`config.mk`:
```
export PLATFORM = asap7
export DESIGN_NAME = traffic_phase_ctrl
export DESIGN_NICKNAME = d
export VERILOG_FILES = /design/src/rtl/traffic_pkg.sv /design/src/rtl/phase_backcounter.sv /design/src/rtl/traffic_phase_ctrl.sv
export SDC_FILE = /design/constraint.sdc
export NUM_CORES = 1
export LEC_CHECK = 0
export ABC_AREA = 1
export BUFFER_PORTS_ARGS = -buffer_cell BUFx4_ASAP7_75t_R
export CORE_UTILIZATION = 28
export CORNER = BC
export DETAILED_ROUTE_END_ITERATION = 10
export PLACE_DENSITY = 0.43
export SYNTH_ARGS = -nofsm -noshare
export SYNTH_HDL_FRONTEND = slang
export SYNTH_SLANG_ARGS = --single-unit
```
`constraint.sdc`:
```
# times in ps, capacitances in fF
create_clock -name clk -period 285 [get_ports clk]
set_input_delay 14.25 -clock clk [delete_from_list [all_inputs] [get_ports clk]]
set_output_delay 14.25 -clock clk [all_outputs]
set_load 2 [all_outputs]
```
`src/rtl/traffic_pkg.sv`:
```
// Shared state codes, lamp encodings and the fixed phase order for the intersection sequencer.
package traffic_pkg;

  typedef enum logic [2:0] {
    A_GREEN   = 3'd0,
    A_YELLOW  = 3'd1,
    ALL_RED_1 = 3'd2,
    B_GREEN   = 3'd3,
    B_YELLOW  = 3'd4,
    ALL_RED_2 = 3'd5,
    FLASH     = 3'd6
  } state_t;

  // Lamp bits are {red,yellow,green}
  localparam logic [2:0] LAMP_RED = 3'b100;
  localparam logic [2:0] LAMP_YEL = 3'b010;
  localparam logic [2:0] LAMP_GRN = 3'b001;
  localparam logic [2:0] LAMP_OFF = 3'b000;

  function automatic state_t seq_next(input state_t s);
    case (s)
      A_GREEN:   return A_YELLOW;
      A_YELLOW:  return ALL_RED_1;
      ALL_RED_1: return B_GREEN;
      B_GREEN:   return B_YELLOW;
      B_YELLOW:  return ALL_RED_2;
      default:   return A_GREEN;
    endcase
  endfunction

endpackage

```
`src/rtl/phase_backcounter.sv`:
```
// Loadable seconds down-counter; load wins over the tick and the count parks at 1 (or 0) without wrapping.
// last flags the final second of a phase so the FSM can reload in the same cycle.
module phase_backcounter #(
  parameter int          W       = 4,
  parameter int unsigned RST_VAL = 1
) (
  input  logic         clk,
  input  logic         rst_n,
  input  logic         pulse_1s,
  input  logic         load,
  input  logic [W-1:0] load_val,
  output logic [W-1:0] count,
  output logic         last
);

  always_ff @(posedge clk or negedge rst_n) begin
    if (!rst_n)
      count <= W'(RST_VAL);
    else if (load)
      count <= load_val;
    else if (pulse_1s && count > W'(1))
      count <= count - W'(1);
  end

  assign last = (count == W'(1));

endmodule

```
`src/rtl/traffic_phase_ctrl.sv`:
```
// Six-phase two-road sequencer with side-road demand extension and night flashing mode.
// Lamps are a Moore decode of the registered state; the counter reloads on the boundary tick itself.
module traffic_phase_ctrl
  import traffic_pkg::*;
#(
  parameter int          W    = 4,
  parameter int unsigned T_AG = 10,
  parameter int unsigned T_AY = 3,
  parameter int unsigned T_BG = 7,
  parameter int unsigned T_BY = 3,
  parameter int unsigned T_AR = 2
) (
  input  logic         clk,
  input  logic         rst_n,
  input  logic         pulse_1s,
  input  logic         car_b,
  input  logic         night_mode,
  output logic [2:0]   light_a,
  output logic [2:0]   light_b,
  output logic [W-1:0] remain,
  output logic [2:0]   phase
);

  localparam int unsigned MAX_DUR = (1 << W) - 1;

  if (T_AG < 1 || T_AG > MAX_DUR || T_AY < 1 || T_AY > MAX_DUR ||
      T_BG < 1 || T_BG > MAX_DUR || T_BY < 1 || T_BY > MAX_DUR ||
      T_AR < 1 || T_AR > MAX_DUR) begin : g_bad_duration
    $error("traffic_phase_ctrl: every phase duration must lie in 1..2^W-1");
  end

  state_t       state, nxt_state;
  logic         blink, nxt_blink;
  logic         load;
  logic [W-1:0] load_val;
  logic [W-1:0] count;
  logic         last;

  function automatic logic [W-1:0] dur(input state_t s);
    case (s)
      A_YELLOW:             return W'(T_AY);
      ALL_RED_1, ALL_RED_2: return W'(T_AR);
      B_GREEN:              return W'(T_BG);
      B_YELLOW:             return W'(T_BY);
      default:              return W'(T_AG);
    endcase
  endfunction

  phase_backcounter #(.W(W), .RST_VAL(T_AG)) u_cnt (
    .clk      (clk),
    .rst_n    (rst_n),
    .pulse_1s (pulse_1s),
    .load     (load),
    .load_val (load_val),
    .count    (count),
    .last     (last)
  );

  always_comb begin
    nxt_state = state;
    nxt_blink = blink;
    load      = 1'b0;
    load_val  = '0;
    case (state)
      FLASH: begin
        if (pulse_1s) begin
          if (!night_mode) begin
            nxt_state = ALL_RED_2;
            nxt_blink = 1'b0;
            load      = 1'b1;
            load_val  = W'(T_AR);
          end else begin
            nxt_blink = ~blink;
          end
        end
      end
      A_GREEN, A_YELLOW, ALL_RED_1, B_GREEN, B_YELLOW, ALL_RED_2: begin
        if (pulse_1s && last) begin
          load = 1'b1;
          if (night_mode) begin
            nxt_state = FLASH;
            nxt_blink = 1'b1;
            load_val  = '0;
          end else if (state == A_GREEN && !car_b) begin
            load_val = W'(T_AG);
          end else begin
            nxt_state = seq_next(state);
            load_val  = dur(seq_next(state));
          end
        end
      end
      default: begin
        // Illegal code 7 recovers without waiting for a tick
        nxt_state = A_GREEN;
        nxt_blink = 1'b0;
        load      = 1'b1;
        load_val  = W'(T_AG);
      end
    endcase
  end

  always_ff @(posedge clk or negedge rst_n) begin
    if (!rst_n) begin
      state <= A_GREEN;
      blink <= 1'b0;
    end else begin
      state <= nxt_state;
      blink <= nxt_blink;
    end
  end

  always_comb begin
    light_a = LAMP_RED;
    light_b = LAMP_RED;
    case (state)
      A_GREEN:  light_a = LAMP_GRN;
      A_YELLOW: light_a = LAMP_YEL;
      B_GREEN:  light_b = LAMP_GRN;
      B_YELLOW: light_b = LAMP_YEL;
      FLASH: begin
        light_a = blink ? LAMP_YEL : LAMP_OFF;
        light_b = blink ? LAMP_YEL : LAMP_OFF;
      end
      default: ;
    endcase
  end

  assign remain = count;
  assign phase  = state;

endmodule

```
==> results of run 1 <==
## through the flow
step,hold WS (ps),cell area [µm²],power (µW),std cells,setup WS (ps)
after detailed placement,20.2,15.9,551,175,72.8
after CTS,6.27,16.4,582,181,70.5
after global placement,20.2,15.9,554,175,74.9
after global routing,5.91,16.4,601,181,62.9
after floorplan,-11.5,13.5,489,113,109
final,6.46,16.4,576,181,70.1
## cells in the final DEF (no fill, tap or decap), drive strengths merged
cell type	instances
AND3	4
XOR2	2
AND2	3
AOI22	2
DFFASRHQN	8
NAND2	16
NOR3	1
AOI211	1
NAND3	2
OAI21	14
XNOR2	1
OA21	2
INV	19
NOR2	9
AO21	7
TIEHI	8
AOI21	9
BUF	23
## cell type report
class / count / area (µm²) / share of cell area (%)
tie: 8 / 0.350 / 2.14
timing repair buffer: 20 / 1.95 / 11.9
tap: 50 / 1.46 / 8.90
clock buffer: 3 / 0.219 / 1.34
multi-input combinational: 73 / 8.27 / 50.5
sequential: 8 / 3.03 / 18.5
inverter: 19 / 1.09 / 6.68
## registers in the layout, summed over array words and instances, names as in the netlist
| name | cells |
|---|---|
| u_cnt.count | 4 |
| phase | 3 |
| blink | 1 |
## worst min-delay path, cell delays in order
cell   delay [ps]
BUFx2          10
BUFx2          11
BUFx4          18
## power by group through the flow
stage / clock, µW / sequential, µW / combinational, µW
after floorplan: 0 / 91.2 / 398
after global placement: 0 / 134 / 420
after detailed placement: 0 / 133 / 418
after CTS: 29.5 / 133 / 420
after global routing: 31.0 / 134 / 436
final: 28.8 / 132 / 415
## path summary, 6_finish.rpt
check / startpoint / to / slack, ps
min reg2reg: blink / blink / 52
min in group clk: night_mode / phase[0] / 15
min: rst_n / u_cnt.count[3] / 6
max reg2reg: phase[2] / u_cnt.count[3] / 70
max: phase[2] / u_cnt.count[3] / 70
max in group asynchronous: rst_n / phase[0] / 248
## logic make-up (layout without fill, tap and decap cells)
| group | Yosys count | after routing |
|---|---|---|
| AO/OA/AOI/OAI | 35 | 35 |
| flip-flops | 8 | 8 |
| buffers and inverters | 24 | 42 |
| XOR/XNOR | 3 | 3 |
| AND/OR/NAND/NOR | 35 | 35 |
| other | 1 | 8 |
## layer usage
metal,share of wire (%),up-vias
M2,41,517
M3,48,53
M1,-,379
M7,0,-
M5,4.3,0
M6,0,0
M4,5.9,18
## timing repair
action / 4_1_cts / 5_1_grt
hold endpoints to repair: 8 / 0
setup endpoints to repair: 0 / 0
hold buffers: 3 / 0
==> out/qor.json, run 1 <==
{
  "post_route_cells_drive_above_1_share": {"value": 33.6, "unit": "%"},
  "start_util": {"value": 28.8, "unit": "%"},
  "share_of_synthesized_registers_carrying_an_async_set_or_reset": {"value": 100, "unit": "%"},
  "ys_ff_latch": {"value": 8},
  "ctsResizeCount": {"value": 0},
  "global_route.overflow_total": {"value": 0},
  "pwr_density_cell": {"value": 35200, "unit": "nW/µm²"},
  "cts_tree": {"value": "done"},
  "yosys_warnings": {"value": 1},
  "top_ff_cell_synth": {"value": "DFFASRHQNx1"},
  "max_freq": {"value": 4650, "unit": "MHz"},
  "number_of_max_capacitance_violations_reported": {"value": 0},
  "cp.arrival": {"value": 229, "unit": "ps"},
  "timing.critical_path.mode_cell": {"value": "NAND2x1"},
  "die_width": {"value": 8.87, "unit": "µm"},
  "yosysMostFrequentCell": {"value": "OAI21x1"},
  "vias_per_cell": {"value": 5.34},
  "final_util": {"value": 35.7, "unit": "%"},
  "worst_skew_pair.late_latency": {"value": 28, "unit": "ps"},
  "die_footprint": {"value": 78.6, "unit": "µm²"},
  "synth.yosys.seq_area_share": {"value": 23.0, "unit": "%"},
  "port_buffers": {"value": 17},
  "grt_usage": {"value": 4.17, "unit": "%"},
  "synth_fa_ha_area_share": {"value": 0, "unit": "%"},
  "wl_per_cell": {"value": 1.40, "unit": "µm"},
  "pin_count_of_the_biggest_net_entering_global_routing": {"value": 9},
  "setup_repair_after_global_routing_missed_its_margin": {"value": "no"},
  "crit_path_max_incr_delay": {"value": 74, "unit": "ps"},
  "ir_drop": {"value": 3.59, "unit": "mV"},
  "path_depth": {"value": 6},
  "drt-total-wl": {"value": 254, "unit": "µm"},
  "clock_buffer_depth": {"value": 2},
  "critPathSlowestCell": {"value": "DFFASRHQNx1"},
  "slew-limit-headroom": {"value": 74.8, "unit": "%"},
  "clock_tree.root_cell": {"value": "BUFx2"},
  "grtUsagem2": {"value": 9.43, "unit": "%"},
  "cts.clk_slew.worst_paths": {"value": 12, "unit": "ps"},
  "worst_clock_skew": {"value": 1.33, "unit": "ps"},
  "ff2ff_path_depth": {"value": 6},
  "cts_sinks": {"value": 8},
  "min_period_over_period": {"value": 75.4, "unit": "%"},
  "timing.final.hold_violations": {"value": 0},
  "num_io_pins": {"value": 18},
  "initialDrtViolationCount": {"value": 17},
  "cts_max_level": {"value": 1},
  "synth.cell_area": {"value": 13.2, "unit": "µm²"},
  "critical_path.top_delay_family": {"value": "flip-flops"},
  "cts_setup_buffers": {"value": 0},
  "timing.critical_path.from_type": {"value": "register"},
  "dp_hpwl": {"value": 217, "unit": "µm"},
  "crit_required": {"value": 299, "unit": "ps"},
  "flow.area_growth_from_synthesis": {"value": 24.0, "unit": "%"},
  "synth.distinct_cells": {"value": 27},
  "m3_usage": {"value": 8.20, "unit": "%"},
  "num_vias": {"value": 967},
  "tightest_slew": {"value": 80.5, "unit": "ps"},
  "synth_largest_type_area_fraction": {"value": 23.0, "unit": "%"},
  "worstPathCellList": {"value": "NOR2x2, INVx5, OAI21x1, AOI21x1, NAND2x1, NAND2x1"},
  "synth_comb_area_leader": {"value": "compound AO/OA/AOI/OAI gates"},
  "yosys.area.top_type": {"value": "DFFASRHQNx1"},
  "p_clk_share": {"value": 5.0, "unit": "%"},
  "power_frac_comb": {"value": 72.0, "unit": "%"},
  "p_leak": {"value": 0.00833, "unit": "µW"},
  "first_pass_iters": {"value": 2},
  "m4_demand_to_capacity_share_in_global_routing": {"value": 1.27, "unit": "%"},
  "cts_inserted_buffers": {"value": 3},
  "post_synthesis_compound_gate_area_fraction": {"value": 30.0, "unit": "%"},
  "final_max_slew_viol_count": {"value": 0},
  "drc": {"value": 0},
  "wire_length_of_the_first_global_routing_pass": {"value": 409, "unit": "µm"},
  "status": {"value": "finished, final reports clean"},
  "power.share.switching": {"value": 51.6, "unit": "%"},
  "floorplan.die.height": {"value": 8.87, "unit": "µm"},
  "synth_xor_xnor_area_share": {"value": 3.64, "unit": "%"},
  "top_cells_by_area_in_the_synthesized_netlist": {"value": "DFFASRHQNx1 (23%), OAI21x1 (12%), NAND2x1 (8.6%)"},
  "gr-max-usage-layer": {"value": "M2"},
  "detail_route.wirelength.m2": {"value": 104, "unit": "µm"},
  "internal-power": {"value": 279, "unit": "µW"},
  "worst_hold_path_type": {"value": "in -> async"},
  "fillerInstances": {"value": 236},
  "setup_tns": {"value": 0, "unit": "ps"},
  "synthesis.instances": {"value": 106},
  "timing.setup.critical_path_class": {"value": "reg -> reg"},
  "avgSynthCellArea": {"value": 0.125, "unit": "µm²"},
  "total_switching_power": {"value": 298, "unit": "µW"},
  "final.min_clock_period": {"value": 215, "unit": "ps"},
  "setup_viol_count_final": {"value": 0},
  "m4RoutedLength": {"value": 15, "unit": "µm"},
  "design.final.nets": {"value": 138},
  "via_count_of_the_first_global_routing_pass": {"value": 889},
  "core_region_area": {"value": 45.9, "unit": "µm²"},
  "seq_power_share": {"value": 23.0, "unit": "%"},
  "synth_simple_gate_area_share": {"value": 28.9, "unit": "%"},
  "timing.critical_path.buf_inv": {"value": 1},
  "worstPathMaxFanout": {"value": 8},
  "diodes": {"value": 0},
  "synth_common_cells": {"value": "OAI21x1 (14), INVx1 (13), NAND2x1 (13), AOI21x1 (9), DFFASRHQNx1 (8)"},
  "rows": {"value": 25},
  "end_kind": {"value": "register"},
  "global_placer_s_final_weighted_congestion": {"value": 0.496},
  "wl_m3": {"value": 122, "unit": "µm"},
  "detail-route-antenna-nets": {"value": 0}
}
No activity file was read; power rests on OpenSTA's default activity.
==> run 2: changes to the inputs <==
--- a/config.mk
+++ b/config.mk
@@ -5,12 +5,12 @@
 export SDC_FILE = /design/constraint.sdc
 export NUM_CORES = 1
 export LEC_CHECK = 0
-export ABC_AREA = 1
+export ABC_AREA = 0
 export BUFFER_PORTS_ARGS = -buffer_cell BUFx4_ASAP7_75t_R
 export CORE_UTILIZATION = 28
 export CORNER = BC
 export DETAILED_ROUTE_END_ITERATION = 10
-export PLACE_DENSITY = 0.43
+export PLACE_DENSITY = 0.44
 export SYNTH_ARGS = -nofsm -noshare
 export SYNTH_HDL_FRONTEND = slang
 export SYNTH_SLANG_ARGS = --single-unit
==> constraint.sdc (replaced) <==
# times in ps, capacitances in fF
create_clock -name clk -period 210 [get_ports clk]
set_input_delay 10.5 -clock clk [delete_from_list [all_inputs] [get_ports clk]]
set_output_delay 10.5 -clock clk [all_outputs]
set_load 2 [all_outputs]
==> out/qor.json, run 2 <==
{
  "status": {"value": "finished, final reports clean"},
  "yosys_warnings": {"value": 1, "change": "unchanged"},
  "synth.cell_area": {"value": 10.2, "unit": "µm²", "change": "-23%"},
  "rows": {"value": 22, "change": "-12%"},
  "setup_viol_count_final": {"value": 0, "change": "unchanged"},
  "fillerInstances": {"value": 204, "change": "-14%"},
  "design.final.nets": {"value": 119, "change": "-14%"},
  "synthesis.instances": {"value": 81, "change": "-24%"},
  "cts_inserted_buffers": {"value": 3, "change": "unchanged"},
  "post_route_cells_drive_above_1_share": {"value": 46.4, "unit": "%", "change": "+13 points"},
  "final_cell_mix": {"value": "BUFx4 (17), INVx1 (11), BUFx3 (9)"},
  "max_freq": {"value": 5120, "unit": "MHz", "change": "+10%"},
  "share_of_synthesized_registers_carrying_an_async_set_or_reset": {"value": 100, "unit": "%", "change": "unchanged"},
  "cp.arrival": {"value": 220, "unit": "ps", "change": "-9 ps"},
  "drt-total-wl": {"value": 243, "unit": "µm", "change": "-4.3%"},
  "start_util": {"value": 28.6, "unit": "%", "change": "-0.18 points"},
  "setup_repair_after_global_routing_missed_its_margin": {"value": "no"},
  "reg2reg_setup_slack": {"value": 15, "unit": "ps", "change": "-55 ps"},
  "synth_largest_type_area_fraction": {"value": 29.8, "unit": "%", "change": "+6.8 points"},
  "vias_per_cell": {"value": 5.49, "change": "+2.7%"},
  "worst_hold_path_type": {"value": "in -> async"},
  "slew-limit-headroom": {"value": 86.2, "unit": "%", "change": "+11 points"},
  "yosysMostFrequentCell": {"value": "INVx1"},
  "ir_drop": {"value": 1.30, "unit": "mV", "change": "-64%"},
  "top_cells_by_area_in_the_synthesized_netlist": {"value": "DFFASRHQNx1 (30%), OA21x2 (7.0%), AOI21x1 (6.9%)"},
  "timing.setup.critical_path_class": {"value": "reg -> reg"},
  "finalWorstSetupSlack": {"value": 14.6, "unit": "ps", "change": "-55.5 ps"},
  "leading_cell_type_in_the_layout_fill_and_taps_excluded": {"value": "BUFx4"},
  "die_width": {"value": 8.03, "unit": "µm", "change": "-9.5%"},
  "core_region_area": {"value": 35.6, "unit": "µm²", "change": "-22%"},
  "number_of_max_capacitance_violations_reported": {"value": 0, "change": "unchanged"},
  "final.min_clock_period": {"value": 195, "unit": "ps", "change": "-19.5 ps"},
  "final_max_slew_viol_count": {"value": 0, "change": "unchanged"},
  "wire_length_of_the_first_global_routing_pass": {"value": 399, "unit": "µm", "change": "-2.4%"},
  "die_footprint": {"value": 64.4, "unit": "µm²", "change": "-18%"},
  "detail-route-antenna-nets": {"value": 0, "change": "unchanged"},
  "synth.yosys.seq_area_share": {"value": 29.8, "unit": "%", "change": "+6.8 points"},
  "dp_hpwl": {"value": 194, "unit": "µm", "change": "-11%"},
  "flow.area_growth_from_synthesis": {"value": 36.2, "unit": "%"},
  "setup_tns": {"value": 0, "unit": "ps", "change": "unchanged"},
  "flip_flop_count_of_the_largest_register_all_copies_and_words_added": {"value": 4, "change": "unchanged"},
  "via_count_of_the_first_global_routing_pass": {"value": 846, "change": "-4.8%"},
  "cts.clk_slew.worst_paths": {"value": 12, "unit": "ps", "change": "about the same"},
  "pin_count_of_the_biggest_net_entering_global_routing": {"value": 9, "change": "unchanged"},
  "clock_buffer_depth": {"value": 2, "change": "unchanged"},
  "largest-register": {"value": "u_cnt.count"},
  "first_pass_iters": {"value": 3, "change": "+1"},
  "wl_per_cell": {"value": 1.56, "unit": "µm", "change": "+11%"},
  "worstPathMaxFanout": {"value": 8, "change": "unchanged"},
  "crit_required": {"value": 234, "unit": "ps", "change": "-65 ps"},
  "cts_sinks": {"value": 8, "change": "unchanged"},
  "initialDrtViolationCount": {"value": 25, "change": "+8"},
  "drc": {"value": 0, "change": "unchanged"},
  "diodes": {"value": 0, "change": "unchanged"},
  "p_leak": {"value": 0.00909, "unit": "µW", "change": "+9.0%"},
  "clock_tree.root_cell": {"value": "BUFx2"},
  "ys_ff_latch": {"value": 8, "change": "unchanged"},
  "yosys.area.top_type": {"value": "DFFASRHQNx1"},
  "pwr_density_cell": {"value": 5970, "unit": "nW/µm²", "change": "-83%"},
  "timing.final.hold_violations": {"value": 0, "change": "unchanged"},
  "grt_usage": {"value": 5.01, "unit": "%", "change": "+0.84 points"},
  "finish.cell_count_without_fillers": {"value": 156, "change": "-14%"},
  "end_kind": {"value": "register"},
  "worst_skew_pair.late_latency": {"value": 28, "unit": "ps", "change": "about the same"},
  "tightest_slew": {"value": 44.1, "unit": "ps", "change": "-36.5 ps"},
  "synth_common_cells": {"value": "INVx1 (11), DFFASRHQNx1 (8), OA21x2 (7), AND3x1 (6), AOI21x1 (6)"},
  "cts_max_level": {"value": 1, "change": "unchanged"},
  "synth.distinct_cells": {"value": 29, "change": "+7.4%"},
  "global_placer_s_final_weighted_congestion": {"value": 0.497, "change": "about the same"},
  "avgSynthCellArea": {"value": 0.126, "unit": "µm²", "change": "+0.83%"},
  "num_vias": {"value": 856, "change": "-11%"},
  "number_of_placed_instances_with_taps_included": {"value": 149, "change": "-15%"},
  "floorplan.die.height": {"value": 8.03, "unit": "µm", "change": "-9.5%"},
  "ctsResizeCount": {"value": 0, "change": "unchanged"},
  "cts_tree": {"value": "done"},
  "pre_cts_setup_slack": {"value": 17.0, "unit": "ps", "change": "-55.9 ps"},
  "top_ff_cell_synth": {"value": "DFFASRHQNx1"},
  "worst_clock_skew": {"value": 1.26, "unit": "ps", "change": "-0.0726 ps"},
  "port_buffers": {"value": 17, "change": "unchanged"},
  "timing.critical_path.from_type": {"value": "register"},
  "min_period_over_period": {"value": 93.0, "unit": "%", "change": "+18 points"},
  "global_route.overflow_total": {"value": 0, "change": "unchanged"},
  "num_io_pins": {"value": 18, "change": "unchanged"}
}
[run 2: changes by cell type after synthesis, moves of 3 or more]
cell	change
NAND2x2	-3
AOI21x1	-3
AO32x1	+3
NAND2x1	-10
AND3x1	+3
NOR2x1	-5
OAI21x1	-13
OA21x2	+5
[run 2: area by class of cell]
type	instances	area, µm²	share of cell area (%)
Sequential cell	8	3.03	21.9
Timing Repair Buffer	28	2.67	19.2
Multi-Input combinational cell	53	5.77	41.6
Inverter	12	0.539	3.89
Tie cell	8	0.350	2.52
Clock buffer	3	0.219	1.58
Tap cell	44	1.28	9.25
[run 2: critical path: stages (launching register included)]
cell and delay (ps):
DFFASRHQNx1 58, OR2x2 27, OA21x2 19, AO221x1 37, AO32x1 32, OA21x2 17
[run 2: logic make-up (layout without fill, tap and decap cells)]
| family | Yosys count | count (layout) | share of synthesized area, % |
|---|---|---|---|
| simple gates | 22 | 22 | 20.3 |
| buf+inv | 19 | 43 | 13.0 |
| flops | 8 | 8 | 29.8 |
| other cells | 1 | 8 | 0.430 |
| compound gates | 31 | 31 | 36.4 |
[run 2: final timing paths]
kind / endpoint / start / depth (start not counted)
worst min-delay path: u_cnt.count[0] / rst_n / 3
worst max register to register: u_cnt.count[0] / phase[2] / 5
worst min register to register: u_cnt.count[2] / u_cnt.count[2] / 1
min in group clk: phase[0] / night_mode / 3
worst max-delay path: u_cnt.count[0] / phase[2] / 5
max in group asynchronous: u_cnt.count[3] / rst_n / 3
[run 2: timing repair]
item | 4_1_cts | 5_1_grt
endpoints found under the setup margin | 0 | 1
hold buffers | 2 | 0
setup buffers | 0 | 2
endpoints found under the hold margin | 8 | 0
[run 2: where the power goes]
group | switching (µW) | total (µW) | internal (µW)
logic | 5.63 | 9.88 | 4.24
clock network | 20.6 | 39.8 | 19.2
registers | 0 | 33.2 | 33.2
total | 26.3 | 82.8 | 56.6
[run 2: metrics by stage]
step	hold slack, ps	power, µW	cell area [µm²]	utilization, %
after global placement	16.4	43.1	13.3	37.4
final	7.92	82.8	13.9	38.9
after floorplan	-15.3	38.8	10.5	-
after detailed placement	16.5	43.1	13.3	37.4
after CTS	8.25	83.7	13.7	38.5
after global routing	8.75	87.2	13.9	38.9
[run 2: layer usage]
| layer | global-route usage, % | vias to the layer above | share of wire (%) | routed length, µm |
|---|---|---|---|---|
| M7 | 0 | - | 0 | 0 |
| M6 | 0 | 0 | 0 | 0 |
| M5 | 2.78 | 0 | 4.1 | 10 |
| M4 | 1.76 | 11 | 5.8 | 14 |
| M3 | 8.41 | 37 | 44 | 106 |
| M2 | 11.8 | 472 | 45 | 110 |
| M1 | - | 336 | - | - |
==> run 3: changes to the inputs <==
--- a/config.mk
+++ b/config.mk
@@ -7,10 +7,10 @@
 export LEC_CHECK = 0
 export ABC_AREA = 0
 export BUFFER_PORTS_ARGS = -buffer_cell BUFx4_ASAP7_75t_R
-export CORE_UTILIZATION = 28
+export CORE_UTILIZATION = 40
 export CORNER = BC
 export DETAILED_ROUTE_END_ITERATION = 10
-export PLACE_DENSITY = 0.44
+export PLACE_DENSITY = 0.59
 export SYNTH_ARGS = -nofsm -noshare
 export SYNTH_HDL_FRONTEND = slang
 export SYNTH_SLANG_ARGS = --single-unit
==> out/qor.json, run 3 (synthesis results as in run 2) <==
{
  "grt_usage": {"value": 5.98, "unit": "%", "change": "+0.97 points"},
  "fillerInstances": {"value": 143, "change": "-30%"},
  "cts_inserted_buffers": {"value": 3, "change": "unchanged"},
  "final_max_slew_viol_count": {"value": 0, "change": "unchanged"},
  "seq_power_share": {"value": 40.7, "unit": "%", "change": "+0.7 points"},
  "die_footprint": {"value": 49.6, "unit": "µm²", "change": "-23%"},
  "flip_flop_count_of_the_largest_register_all_copies_and_words_added": {"value": 4, "change": "unchanged"},
  "max_freq": {"value": 5020, "unit": "MHz", "change": "-1.9%"},
  "global_route.overflow_total": {"value": 0, "change": "unchanged"},
  "ir_drop": {"value": 2.99, "unit": "mV", "change": "+130%"},
  "final_cell_mix": {"value": "BUFx4 (17), INVx1 (11), BUFx3 (10)"},
  "timing.final.hold_violations": {"value": 0, "change": "unchanged"},
  "gr-max-usage-layer": {"value": "M2"},
  "core_region_area": {"value": 24.1, "unit": "µm²", "change": "-32%"},
  "timing.critical_path.from_type": {"value": "register"},
  "seq_area": {"value": 3.03, "unit": "µm²", "change": "unchanged"},
  "dp_hpwl": {"value": 179, "unit": "µm", "change": "-7.6%"},
  "cts_tree": {"value": "done"},
  "timing.setup.critical_path_class": {"value": "reg -> reg"},
  "vias_per_cell": {"value": 5.87, "change": "+6.9%"},
  "cts_max_level": {"value": 1, "change": "unchanged"},
  "m4RoutedLength": {"value": 23, "unit": "µm", "change": "+64%"},
  "largest-register": {"value": "u_cnt.count"},
  "drc": {"value": 0, "change": "unchanged"},
  "wl_per_cell": {"value": 1.50, "unit": "µm", "change": "-3.5%"},
  "setup.worst_path.start": {"value": "phase[1]"},
  "global_placer_s_final_weighted_congestion": {"value": 0.521, "change": "+4.8%"},
  "power_frac_comb": {"value": 12.1, "unit": "%", "change": "+0.2 points"},
  "rows": {"value": 18, "change": "-18%"},
  "die_width": {"value": 7.04, "unit": "µm", "change": "-12%"},
  "start_util": {"value": 42.2, "unit": "%", "change": "+14 points"},
  "port_buffers": {"value": 17, "change": "unchanged"},
  "via_count_of_the_first_global_routing_pass": {"value": 834, "change": "-1.4%"},
  "leading_cell_type_in_the_layout_fill_and_taps_excluded": {"value": "BUFx4"},
  "pwr_density_cell": {"value": 5940, "unit": "nW/µm²", "change": "-0.62%"},
  "cts_sinks": {"value": 8, "change": "unchanged"},
  "setup_tns": {"value": 0, "unit": "ps", "change": "unchanged"},
  "setup_viol_count_final": {"value": 0, "change": "unchanged"},
  "worst_clock_skew": {"value": 1.53, "unit": "ps", "change": "+0.270 ps"},
  "drt-total-wl": {"value": 224, "unit": "µm", "change": "-7.8%"},
  "cts.clk_slew.worst_paths": {"value": 11, "unit": "ps", "change": "about the same"},
  "p_leak": {"value": 0.00919, "unit": "µW", "change": "+1.1%"},
  "p_clk_share": {"value": 47.2, "unit": "%", "change": "-0.9 points"},
  "end_kind": {"value": "register"},
  "detail_route.wirelength.m2": {"value": 89, "unit": "µm", "change": "-19%"},
  "design.final.nets": {"value": 120, "change": "+0.84%"},
  "total_switching_power": {"value": 24.9, "unit": "µW", "change": "-5.1%"},
  "ff2ff_path_depth": {"value": 7, "change": "+2"},
  "setup_repair_after_global_routing_missed_its_margin": {"value": "no"},
  "hold_ws": {"value": 7.52, "unit": "ps", "change": "-0.399 ps"},
  "num_vias": {"value": 874, "change": "+2.1%"},
  "floorplan.die.height": {"value": 7.04, "unit": "µm", "change": "-12%"},
  "multi_input_area": {"value": 5.77, "unit": "µm²", "change": "unchanged"},
  "crit_required": {"value": 223, "unit": "ps", "change": "-11 ps"},
  "pin_count_of_the_biggest_net_entering_global_routing": {"value": 11, "change": "+2"},
  "min_period_over_period": {"value": 94.8, "unit": "%", "change": "+1.8 points"},
  "clock_buffer_depth": {"value": 2, "change": "unchanged"},
  "ctsResizeCount": {"value": 0, "change": "unchanged"},
  "worst_skew_pair.late_latency": {"value": 28, "unit": "ps", "change": "about the same"},
  "tightest_slew": {"value": 50.6, "unit": "ps", "change": "+6.59 ps"},
  "final_util": {"value": 56.8, "unit": "%", "change": "+18 points"},
  "reg2reg_from": {"value": "phase[1]"},
  "m3_usage": {"value": 11.0, "unit": "%", "change": "+2.6 points"},
  "worstPathMaxFanout": {"value": 10, "change": "+2"},
  "detail-route-antenna-nets": {"value": 0, "change": "unchanged"},
  "status": {"value": "finished, final reports clean"},
  "final.min_clock_period": {"value": 199, "unit": "ps", "change": "+3.77 ps"},
  "internal-power": {"value": 56.5, "unit": "µW", "change": "about the same"},
  "initialDrtViolationCount": {"value": 28, "change": "+12%"},
  "first_pass_iters": {"value": 4, "change": "+1"},
  "diodes": {"value": 0, "change": "unchanged"},
  "power.share.switching": {"value": 30.6, "unit": "%", "change": "-1.1 points"},
  "flow.area_growth_from_synthesis": {"value": 34.8, "unit": "%"},
  "number_of_max_capacitance_violations_reported": {"value": 0, "change": "unchanged"},
  "worst_hold_path_type": {"value": "in -> async"},
  "grtUsagem2": {"value": 13.3, "unit": "%", "change": "+1.5 points"},
  "post_route_cells_drive_above_1_share": {"value": 46.9, "unit": "%", "change": "+0.47 points"},
  "wire_length_of_the_first_global_routing_pass": {"value": 382, "unit": "µm", "change": "-4.3%"},
  "cp.arrival": {"value": 212, "unit": "ps", "change": "-7 ps"},
  "clock_tree.root_cell": {"value": "BUFx2"},
  "wl_m3": {"value": 104, "unit": "µm", "change": "-1.9%"},
  "m4_demand_to_capacity_share_in_global_routing": {"value": 2.84, "unit": "%", "change": "+1.1 points"},
  "slew-limit-headroom": {"value": 84.2, "unit": "%", "change": "-2.1 points"},
  "num_io_pins": {"value": 18, "change": "unchanged"}
}
==> run 3: changes by cell type in the layout (fill, tap and decap cells not counted) <==
cell   delta
BUFx3     +1
==> run 3: worst paths after layout <==
kind                       slack (ps)             end
setup / recovery                   11  u_cnt.count[2]
hold / removal                      8        phase[1]
setup reg to reg                   11  u_cnt.count[2]
hold reg to reg                    45  u_cnt.count[2]
max in group asynchronous         180  u_cnt.count[1]
min in group clk                   16        phase[0]
==> run 3: metal layers <==
metal / up-vias / part of all wire, %
M7: - / 0
M5: 0 / 2.7
M4: 8 / 10
M1: 338 / -
M3: 55 / 46
M2: 473 / 40
M6: 0 / 0
==> run 3: through the flow <==
step                      total power, µW  setup slack, ps  cell area, µm²  std cells
after CTS                            82.4             4.60            13.6        148
after global placement               42.9             14.6            13.3        143
after global routing                 85.2             5.19            13.7        149
after detailed placement             42.9             14.1            13.3        143
after floorplan                      38.8             27.9            10.5         88
final                                81.5             10.9            13.7        149
==> run 3: cell type report <==
type	count	share of cell area, %
Inverter	12	3.93
Timing Repair Buffer	29	20.1
Tie cell	8	2.55
Multi-Input combinational cell	53	42.1
Sequential cell	8	22.1
Tap cell	36	7.65
Clock buffer	3	1.59
==> run 3: critical path: stages, from the launching register on <==
cell and delay (ps):
DFFASRHQNx1 43, BUFx3 24, NOR2x2 15, AND2x4 19, AO221x1 40, BUFx3 22
AOI21x1 9, OAI22x1 11
==> run 3: what timing repair did <==
item / in CTS / in global routing
endpoints found under the hold margin: 8 / 0
endpoints found under the setup margin: 0 / 1
setup buffers: 0 / 1
hold buffers: 2 / 0
==> run 3: power by group through the flow <==
stage	clock [µW]	sequential (µW)	combinational, µW
detailed placement	0	33.9	8.98
global placement	0	33.9	8.99
floorplan	0	33.9	4.85
CTS	39.5	33.2	9.75
finish	38.5	33.2	9.82
global route	41.6	33.1	10.5
